[src/rtl/imem_fetch_ctrl.sv]
`default_nettype none
// ============================================================================
// Module   : imem_fetch_ctrl
// Brief    : Instruction-fetch sequencer. Owns the PC, addresses a
//            combinational instruction ROM and registers each returned word
//            into an instruction register with a valid flag for decode.
//            Handles start, stall, redirect, external halt, halt-opcode
//            detection and end-of-memory wrap or overrun.
// Revision : 1.0 - initial release
// ============================================================================
module imem_fetch_ctrl #(
    parameter int                 ADDR_W    = 8,
    parameter int                 DATA_W    = 16,
    parameter logic [ADDR_W-1:0]  RESET_PC  = '0,
    parameter logic [DATA_W-1:0]  HALT_WORD = 16'hFFFF,
    parameter bit                 WRAP_EN   = 1'b1
) (
    input  logic              clk,
    input  logic              rst,
    input  logic              start,
    input  logic              stall,
    input  logic              redirect,
    input  logic [ADDR_W-1:0] redirect_pc,
    input  logic              halt_req,
    output logic [ADDR_W-1:0] imem_addr,
    input  logic [DATA_W-1:0] imem_data,
    output logic [DATA_W-1:0] instr,
    output logic [ADDR_W-1:0] instr_pc,
    output logic              instr_valid,
    output logic              halted,
    output logic              overrun,
    output logic [15:0]       fetch_count
);

    localparam logic [1:0]        c_ST_IDLE   = 2'd0;
    localparam logic [1:0]        c_ST_RUN    = 2'd1;
    localparam logic [1:0]        c_ST_HALTED = 2'd2;
    localparam logic [ADDR_W-1:0] c_PC_MAX    = {ADDR_W{1'b1}};
    localparam logic [15:0]       c_CNT_MAX   = 16'hFFFF;

    logic [1:0]        r_state;
    logic [ADDR_W-1:0] r_pc;
    logic [DATA_W-1:0] r_instr;
    logic [ADDR_W-1:0] r_instr_pc;
    logic              r_instr_valid;
    logic              r_halted;
    logic              r_overrun;
    logic [15:0]       r_fetch_count;

    // Saturating increment of the issued-instruction counter
    logic [15:0] w_count_inc;
    assign w_count_inc = (r_fetch_count == c_CNT_MAX) ? r_fetch_count
                                                      : r_fetch_count + 16'd1;

    // Fetch FSM: every output is a register, ROM address is the PC itself
    always_ff @(posedge clk) begin
        if (rst) begin
            r_state       <= c_ST_IDLE;
            r_pc          <= RESET_PC;
            r_instr       <= '0;
            r_instr_pc    <= '0;
            r_instr_valid <= 1'b0;
            r_halted      <= 1'b0;
            r_overrun     <= 1'b0;
            r_fetch_count <= '0;
        end else begin
            case (r_state)
                c_ST_IDLE: begin
                    if (start) begin
                        r_state       <= c_ST_RUN;
                        r_pc          <= RESET_PC;
                        r_fetch_count <= '0;
                    end
                end

                c_ST_RUN: begin
                    if (halt_req) begin
                        r_state       <= c_ST_HALTED;
                        r_halted      <= 1'b1;
                        r_instr_valid <= 1'b0;
                    end else if (redirect) begin
                        // Word fetched this cycle is wrong-path; drop it
                        r_pc          <= redirect_pc;
                        r_instr_valid <= 1'b0;
                    end else if (!stall) begin
                        r_instr       <= imem_data;
                        r_instr_pc    <= r_pc;
                        r_instr_valid <= 1'b1;
                        r_fetch_count <= w_count_inc;
                        if (imem_data == HALT_WORD) begin
                            r_state  <= c_ST_HALTED;
                            r_halted <= 1'b1;
                        end else if (r_pc == c_PC_MAX) begin
                            if (WRAP_EN) begin
                                r_pc <= '0;
                            end else begin
                                r_state   <= c_ST_HALTED;
                                r_halted  <= 1'b1;
                                r_overrun <= 1'b1;
                            end
                        end else begin
                            r_pc <= r_pc + 1'b1;
                        end
                    end
                end

                c_ST_HALTED: begin
                    if (start) begin
                        r_state       <= c_ST_RUN;
                        r_halted      <= 1'b0;
                        r_pc          <= RESET_PC;
                        r_fetch_count <= '0;
                        r_overrun     <= 1'b0;
                        r_instr_valid <= 1'b0;
                    end else if (!stall) begin
                        // Last word is consumed by decode on the first non-stalled cycle
                        r_instr_valid <= 1'b0;
                    end
                end

                default: begin
                    r_state  <= c_ST_IDLE;
                    r_halted <= 1'b0;
                end
            endcase
        end
    end

    assign imem_addr   = r_pc;
    assign instr       = r_instr;
    assign instr_pc    = r_instr_pc;
    assign instr_valid = r_instr_valid;
    assign halted      = r_halted;
    assign overrun     = r_overrun;
    assign fetch_count = r_fetch_count;

endmodule
`default_nettype wire

[config.mk]
export PLATFORM = asap7
export DESIGN_NAME = imem_fetch_ctrl
export DESIGN_NICKNAME = d
export VERILOG_FILES = /design/src/rtl/imem_fetch_ctrl.sv
export SDC_FILE = /design/constraint.sdc
export NUM_CORES = 1
export LEC_CHECK = 0
export ABC_CLOCK_PERIOD_IN_PS = 556
export BUFFER_PORTS_ARGS = -buffer_cell BUFx2_ASAP7_75t_R
export CAP_MARGIN = 0
export CORE_MARGIN = 2.5
export CORE_UTILIZATION = 40
export CORNER = WC
export DETAILED_ROUTE_END_ITERATION = 8
export MAX_ROUTING_LAYER = M5
export PLACE_DENSITY = 0.73
export SKIP_LAST_GASP = 1
export SLEW_MARGIN = 10
export SYNTH_ARGS = -nofsm -noshare
export SYNTH_HDL_FRONTEND = slang
export SYNTH_SLANG_ARGS = --single-unit
[constraint.sdc]
# times in ps, capacitances in fF
create_clock -name clk -period 556 [get_ports clk]
set_input_delay 83.4 -clock clk [delete_from_list [all_inputs] [get_ports clk]]
set_output_delay 83.4 -clock clk [all_outputs]
set_load 0.5 [all_outputs]
==> flow_metrics.env, run 1 <==
export IMPL_die_w_um=15.4
export IMPL_drt_pass1_iterations=3
export IMPL_r2r_slack_ps=46
export IMPL_vias=3209
export IMPL_p_leak_nw=651
export IMPL_fin_tns_setup_ps=0
export IMPL_setup_viol=0
export IMPL_place_area_um2=47.2
export IMPL_drv_cap=0
export IMPL_num_io_pins=81
export IMPL_placeableCoreArea_um2=104
export IMPL_status="finished, final reports clean"
export IMPL_crit_required_ps=620
export IMPL_wirelength_um=997
export IMPL_postSynthCellCount=376
export IMPL_ys_warn_count=1
export IMPL_clock_sinks=52
export IMPL_drtIter0Drc=62
export IMPL_sequential_cell_area_um2=15.2
export IMPL_fin_crit_ps=510
export IMPL_diodes=0
export IMPL_synth_fp_nets=406
export IMPL_ys_seq_area_frac=0.348
export IMPL_critPathKind="reg2reg"
export IMPL_ctsHtreeMaxLevel=2
export IMPL_rsz0062_at_grt="false"
export IMPL_async_flop_share=0
export IMPL_layout_commonest_cell="BUFx2"
export IMPL_synth_distinct_cells=36
export IMPL_crit_path_max_fanout=15
export IMPL_cts_root_buf="BUFx2"
export IMPL_grt_usage=0.0646
export IMPL_ant_nets=0
export IMPL_grt_pass1_wl_um=1570
export IMPL_first_global_vias=2937
export IMPL_whs_path_depth=2
export IMPL_min_period_over_period=0.917
export IMPL_dpl_hpwl_um=774
export IMPL_drive_above_1_share=0.445
export IMPL_final_area_um2=47.9
export IMPL_fin_hold_ws_ps=36.0
export IMPL_synth_seq_cells=52
export IMPL_multiInputGateArea_um2=21.0
export IMPL_slew_viol_final=0
export IMPL_fmax_mhz=1960
export IMPL_grt_max_degree=50
export IMPL_drc=0
export IMPL_ir_drop_v=0.00144
export IMPL_grt_overflow=0
export IMPL_via_per_inst=6.67
export IMPL_start_util=0.420
export IMPL_start_kind="flop"
export IMPL_final_util=0.462
export IMPL_power_density_nw_per_um2=3260
export IMPL_crit_arrival_ps=573
export IMPL_cts_resized_gates=0
export IMPL_layout_common_cells="86 x BUFx2, 66 x INVx1, 52 x DFFHQNx1"
export IMPL_drt_wirelength_per_cell_um=2.07
export IMPL_clk_latency_ps=87
export IMPL_postCtsSetupBuffers=0
export IMPL_ys_flop_type="DFFHQNx1"
export IMPL_area_growth_pct=9.88
export IMPL_hold_buffers=0
export IMPL_hold_violations=0
export IMPL_postSynthAreaPerCell_um2=0.116
export IMPL_globalplace_congestion=0.604
export IMPL_slew_headroom=0.324
export IMPL_nFillCells=554
export IMPL_min_path_type="in2reg"
export IMPL_die_h_um=15.4
export IMPL_num_rows=37
export IMPL_cts_buffer_depth=2
export IMPL_crit_path_end_kind="flop"
export IMPL_clock_skew_ps=9.79
export IMPL_io_buffers=79
export IMPL_dieArea_um2=238
export IMPL_r2r_cells=5
export IMPL_worst_pin_slew_ps=216
export IMPL_cts_buffers_inserted=5
export IMPL_syn_area_um2=43.6
export IMPL_cts_tree="built"
export IMPL_clkTransAtPathRegs_ps=68
export IMPL_nNetsFinal=437
registers in the layout, indices dropped and copies added (netlist names):
| name | count |
|---|---|
| halted | 1 |
| instr_pc | 8 |
| instr_valid | 1 |
| instr | 16 |
| r_state | 2 |
| imem_addr | 8 |
| fetch_count | 16 |
final cells by class:
cell class | count | share of cell area
Tie cell | 1 | 0.000914
Tap cell | 74 | 0.0451
Sequential cell | 52 | 0.317
Multi-Input combinational cell | 199 | 0.438
Inverter | 67 | 0.0615
Clock buffer | 7 | 0.0134
Timing Repair Buffer | 81 | 0.124
synthesized netlist by cell type, types with 6 or more instances:
| cell type | number | area (um^2) |
|---|---|---|
| INVx1 | 67 | 2.93 |
| OR2x2 | 30 | 2.62 |
| OA21x2 | 17 | 1.74 |
| AO32x1 | 9 | 1.05 |
| AO21x1 | 12 | 1.05 |
| NOR2x1 | 6 | 0.525 |
| OAI21x1 | 11 | 1.28 |
| AND4x1 | 8 | 0.816 |
| OR3x1 | 14 | 1.22 |
| OA211x2 | 30 | 3.50 |
| BUFx2 | 52 | 3.79 |
| AND3x1 | 10 | 0.875 |
| NAND2x1 | 10 | 0.875 |
| DFFHQNx1 | 52 | 15.2 |
| OR4x1 | 10 | 1.02 |
final timing paths:
kind / endpoint / from
hold / removal: instr[0] / imem_data[0]
setup reg to reg: fetch_count[7] / fetch_count[4]
hold reg to reg: fetch_count[14] / fetch_count[14]
setup / recovery: fetch_count[7] / fetch_count[4]
routing by layer:
metal,wire length [um],global-route usage,vias up,share of wire
M1,-,-,1302,-
M2,404,0.117,1664,0.41
M3,442,0.0885,195,0.44
M4,109,0.0218,48,0.11
M5,40,0.0161,0,0.040
M6,0,-,0,0
M7,0,-,-,0
through the flow:
| stage | total power, mW | std cells | setup WS [ps] |
|---|---|---|---|
| 2_1_floorplan | 0.114 | 376 | 103 |
| 3_5_place_dp | 0.119 | 474 | 64.8 |
| 5_1_grt | 0.161 | 481 | 32.0 |
| 3_3_place_gp | 0.119 | 474 | 70.9 |
| 6_report | 0.156 | 481 | 46.2 |
| 4_1_cts | 0.157 | 481 | 50.5 |
cell families (layout without fill, tap and decap cells):
logic type,after synthesis,after routing,synth area share
AO/OA/AOI/OAI,91,91,0.242
XOR/XNOR,2,2,0.00737
buffers and inverters,124,155,0.169
flip-flops,52,52,0.348
other,1,1,0.00100
AND/OR/NAND/NOR,106,106,0.232
power breakdown:
part	switching (mW)	internal, mW	leakage, nW	total (mW)
combinational	0.0118	0.0117	508	0.0241
sequential	0.00179	0.0895	132	0.0914
clock	0.0259	0.0145	9.90	0.0404
total	0.0395	0.116	651	0.156
worst max-delay path, stage by stage (launching register included):
cell	delay, ps
DFFHQNx1	111
OR5x1	90
OR3x1	82
OAI22x1	103
OA21x2	66
OA21x2	32
Note: power is estimated with default switching activity, not from simulation.
==> inputs of run 2 (changes only) <==
Settings changed: BUFFER_PORTS_ARGS -buffer_cell BUFx2_ASAP7_75t_R to not set, CAP_MARGIN 0 to not set, CORE_ASPECT_RATIO set to 1.25, DONT_BUFFER_PORTS set to 1, PLACE_DENSITY 0.73 to 0.66.
==> flow_metrics.env, run 2 (synthesis results as in run 1) <==
export IMPL_p_sw_mw=0.0397
export IMPL_fin_crit_ps=493
export IMPL_min_period_over_period=0.886
export IMPL_cts_buffer_depth=2
export IMPL_crit_path_end_kind="flop"
export IMPL_drt_wirelength_per_cell_um=2.40
export IMPL_die_h_um=16.7
export IMPL_drc=0
export IMPL_cp_startpoint="fetch_count[4]"
export IMPL_clkTransAtPathRegs_ps=46
export IMPL_grt_usage=0.0629
export IMPL_critPathKind="reg2reg"
export IMPL_status="finished, final reports clean"
export IMPL_wirelength_um=991
export IMPL_slew_headroom=0.330
export IMPL_place_inst=404
export IMPL_crit_chain="OR5x1, OR3x1, OAI22x1, AO21x1, OA211x2"
export IMPL_nFillCells=541
export IMPL_hold_violations=0
export IMPL_p_clk_frac=0.361
export IMPL_fmax_mhz=2030
export IMPL_clock_sinks=52
export IMPL_dieArea_um2=239
export IMPL_slew_viol_final=0
export IMPL_p_leak_nw=529
export IMPL_via_per_inst=7.01
export IMPL_first_global_vias=2703
export IMPL_clk_latency_ps=86
export IMPL_setup_viol=0
export IMPL_io_buffers=0
export IMPL_vias=2897
export IMPL_total_power_mw=0.171
export IMPL_ir_drop_v=0.00130
export IMPL_cts_root_buf="BUFx4"
export IMPL_placeableCoreArea_um2=105
export IMPL_cts_tree="built"
export IMPL_p_sw_frac=0.231
export IMPL_dpl_hpwl_um=765
export IMPL_crit_arrival_ps=557
export IMPL_top_usage_layer="M3"
export IMPL_cts_resized_gates=0
export IMPL_power_frac_comb=0.107
export IMPL_num_rows=42
export IMPL_diodes=0
export IMPL_layout_common_cells="66 x INVx1, 52 x DFFHQNx1, 30 x OA211x2, 30 x OR2x2, 17 x OA21x2"
export IMPL_fin_tns_setup_ps=0
export IMPL_fin_hold_ws_ps=4.07
export IMPL_power_density_nw_per_um2=3990
export IMPL_nNetsFinal=358
export IMPL_start_kind="flop"
export IMPL_drive_above_1_share=0.313
export IMPL_crit_slowest_cell="DFFHQNx1"
export IMPL_gr_usage_m3=0.0934
export IMPL_grt_max_degree=50
export IMPL_layoutNonFillerInstCount=413
export IMPL_r2r_start="fetch_count[4]"
export IMPL_globalplace_congestion=0.545
export IMPL_crit_required_ps=620
export IMPL_grt_pass1_wl_um=1480
export IMPL_grt_use_m2=0.0881
export IMPL_intPower_mw=0.131
export IMPL_grtUsagem4=0.0333
export IMPL_worstHoldStart="rst"
export IMPL_worst_pin_slew_ps=214
export IMPL_die_w_um=14.3
export IMPL_grt_overflow=0
export IMPL_crit_path_max_fanout=15
export IMPL_drt_pass1_iterations=4
export IMPL_ctsHtreeMaxLevel=2
export IMPL_drv_cap=0
export IMPL_slowest_delay_ps=105
export IMPL_num_io_pins=81
export IMPL_rsz0062_at_grt="false"
export IMPL_area_growth_pct=-1.37
export IMPL_clock_skew_ps=6.43
export IMPL_start_util=0.413
export IMPL_ant_nets=0
export IMPL_min_path_type="in2reg"
export IMPL_sequentialPowerShare=0.532
export IMPL_cts_buffers_inserted=5
export IMPL_drtIter0Drc=59
export IMPL_layout_commonest_cell="INVx1"
[run 2: cell count changes in the layout (fill, tap and decap cells not counted), sizes merged]
| cell | previous run | this run |
|---|---|---|
| BUF | 88 | 9 |
| INV | 67 | 68 |
[run 2: per-layer routing]
metal,routed length (um),vias to the layer above
M7,0,-
M6,0,0
M5,75,0
M4,139,50
M3,453,178
M2,323,1524
M1,-,1145
[run 2: path summary, 6_finish.rpt]
path	cells past startpoint	slack, ps	to
min reg2reg	1	96	fetch_count[14]
max	5	63	fetch_count[5]
min	2	4	r_state[1]
max reg2reg	5	63	fetch_count[5]
[run 2: power by group through the flow]
stage | clock network (mW) | registers (mW) | logic [mW]
2_1_floorplan | 0 | 0.0945 | 0.0195
3_5_place_dp | 0 | 0.0951 | 0.0183
5_1_grt | 0.0651 | 0.0914 | 0.0195
6_report | 0.0618 | 0.0912 | 0.0184
3_3_place_gp | 0 | 0.0951 | 0.0181
4_1_cts | 0.0626 | 0.0912 | 0.0185
[run 2: critical path, delay by kind of cell (launching register included)]
family / cells / cell delay [ps]
flip-flops: 1 / 105
AND/OR/NAND/NOR: 2 / 169
AO/OA/AOI/OAI: 3 / 195
[run 2: per-stage QoR]
step / area (um^2) / util / setup slack, ps
after detailed placement: 41.7 / 0.395 / 69.9
after global routing: 43.0 / 0.408 / 46.6
after global placement: 41.7 / 0.395 / 76.8
after CTS: 43.0 / 0.408 / 67.7
final: 43.0 / 0.408 / 63.4
after floorplan: 43.6 / - / 103
[run 2: area by class of cell]
type | instances | area, um^2 | share of cell area
clock buffers | 7 | 1.15 | 0.0268
flip-flops and latches | 52 | 15.2 | 0.353
tie cells | 1 | 0.0437 | 0.00102
well taps | 84 | 2.45 | 0.0570
repair buffers | 2 | 0.146 | 0.00339
multi-input cells | 199 | 21.0 | 0.488
clock inverters | 1 | 0.0729 | 0.00170
inverters | 67 | 2.95 | 0.0686
[run 2: timing repair]
action | 4_1_cts | 5_1_grt
hold buffers | 1 | 0
hold endpoints to repair | 3 | 0
setup buffers | 0 | 0
==> inputs of run 3 (changes only) <==
Settings changed: ABC_CLOCK_PERIOD_IN_PS 556 to 479.
Clock period 556 ps to 479 ps, I/O delays scaled along.
==> flow_metrics.env, run 3 (synthesis results as in run 1) <==
export IMPL_critPathKind="reg2reg"
export IMPL_ctsHtreeMaxLevel=2
export IMPL_nNetsFinal=376
export IMPL_worst_pin_slew_ps=199
export IMPL_crit_arrival_ps=525
export IMPL_fin_crit_ps=454
export IMPL_num_io_pins=81
export IMPL_clk_latency_ps=86
export IMPL_drt_pass1_iterations=3
export IMPL_p_leak_nw=543
export IMPL_fin_tns_setup_ps=0
export IMPL_ant_nets=0
export IMPL_first_global_vias=2781
export IMPL_wl_m3_um=466
export IMPL_multiInputGateArea_um2=21.0
export IMPL_nFillCells=552
export IMPL_final_area_um2=43.9
export IMPL_dp_slack_ps=28.2
export IMPL_endpoint="fetch_count[5]"
export IMPL_setup_viol=0
export IMPL_clock_skew_ps=7.02
export IMPL_place_area_um2=42.6
export IMPL_num_rows=42
export IMPL_crit_path_end_kind="flop"
export IMPL_layout_common_cells="66 x INVx1, 52 x DFFHQNx1, 30 x OA211x2, 30 x OR2x2, 20 x BUFx2"
export IMPL_final_util=0.417
export IMPL_min_path_type="in2reg"
export IMPL_dieArea_um2=239
export IMPL_start_util=0.413
export IMPL_crit_required_ps=550
export IMPL_r2r_cells=6
export IMPL_hold_violations=0
export IMPL_diodes=0
export IMPL_setup_ws_ps=24.8
export IMPL_start_kind="flop"
export IMPL_globalplace_congestion=0.549
export IMPL_cts_buffer_depth=2
export IMPL_die_w_um=14.3
export IMPL_clkTransAtPathRegs_ps=46
export IMPL_die_h_um=16.7
export IMPL_vias=2947
export IMPL_io_buffers=0
export IMPL_wl_m4_um=138
export IMPL_cts_resized_gates=0
export IMPL_power_density_nw_per_um2=4200
export IMPL_worstReg2RegEnd="fetch_count[5]"
export IMPL_via_per_inst=6.84
export IMPL_wirelength_um=1020
export IMPL_drt_m2_wl_um=319
export IMPL_clock_sinks=52
export IMPL_drtIter0Drc=109
export IMPL_grt_max_degree=37
export IMPL_placeableCoreArea_um2=105
export IMPL_cp_startpoint="fetch_count[6]"
export IMPL_layout_commonest_cell="INVx1"
export IMPL_place_inst=417
export IMPL_dpl_hpwl_um=798
export IMPL_ir_drop_v=0.00121
export IMPL_total_power_mw=0.184
export IMPL_grt_overflow=0
export IMPL_cts_root_buf="BUFx4"
export IMPL_fin_hold_ws_ps=2.83
export IMPL_drc=0
export IMPL_min_period_over_period=0.948
export IMPL_drv_cap=0
export IMPL_drt_wirelength_per_cell_um=2.36
export IMPL_fmax_mhz=2200
export IMPL_r2r_slack_ps=25
export IMPL_drive_above_1_share=0.349
export IMPL_cts_tree="built"
export IMPL_grt_pass1_wl_um=1520
export IMPL_slew_headroom=0.379
export IMPL_rsz0062_at_grt="false"
export IMPL_sequential_cell_area_um2=15.2
export IMPL_cts_buffers_inserted=5
export IMPL_area_growth_pct=0.838
export IMPL_slew_viol_final=0
export IMPL_r2r_start="fetch_count[6]"
export IMPL_layoutNonFillerInstCount=431
export IMPL_grt_usage=0.0646
export IMPL_status="finished, final reports clean"
export IMPL_postCtsSetupBuffers=0
export IMPL_crit_path_max_fanout=15
run 3: cell types whose count changed in the layout (fill, tap and decap cells not counted):
cell    delta
BUFx3      +1
BUFx24     -1
BUFx2     +18
run 3: power breakdown:
part           switching [mW]  internal, mW
registers             0.00151         0.104
logic                  0.0120        0.0107
clock network          0.0320        0.0240
total                  0.0455         0.138
run 3: final cells by class:
class | count | area share
flip-flops and latches | 52 | 0.345
well taps | 84 | 0.0558
clock buffers | 7 | 0.0179
inverters | 67 | 0.0671
multi-input cells | 199 | 0.478
repair buffers | 20 | 0.0335
tie cells | 1 | 0.000996
clock inverters | 1 | 0.00166
run 3: critical path: stages, from the launching register on:
cell,delay [ps]
DFFHQNx1,99
OR5x1,92
OR3x1,81
OAI22x1,30
BUFx3,56
AO21x1,37
OA211x2,40
run 3: metal layers:
metal / up-vias / global-route usage / share of wire
M7: - / - / 0
M6: 0 / - / 0
M5: 0 / 0.0295 / 0.092
M4: 55 / 0.0351 / 0.14
M3: 190 / 0.0950 / 0.46
M2: 1521 / 0.0855 / 0.31
M1: 1181 / - / -
run 3: repair_timing:
item | 4_1_cts | 5_1_grt
hold endpoints to repair | 10 | 5
hold buffers | 1 | 5
setup endpoints to repair | 0 | 0
run 3: worst min-delay path by stage:
stage	from	end	slack, ps	depth (start not counted)
after floorplan	fetch_count[14]	fetch_count[14]	92	1
after global placement	rst	fetch_count[12]	68	1
after detailed placement	rst	fetch_count[12]	68	1
after CTS	stall	r_state[1]	2	2
after global routing	imem_data[10]	instr[10]	0.008	1
final	stall	r_state[1]	3	2
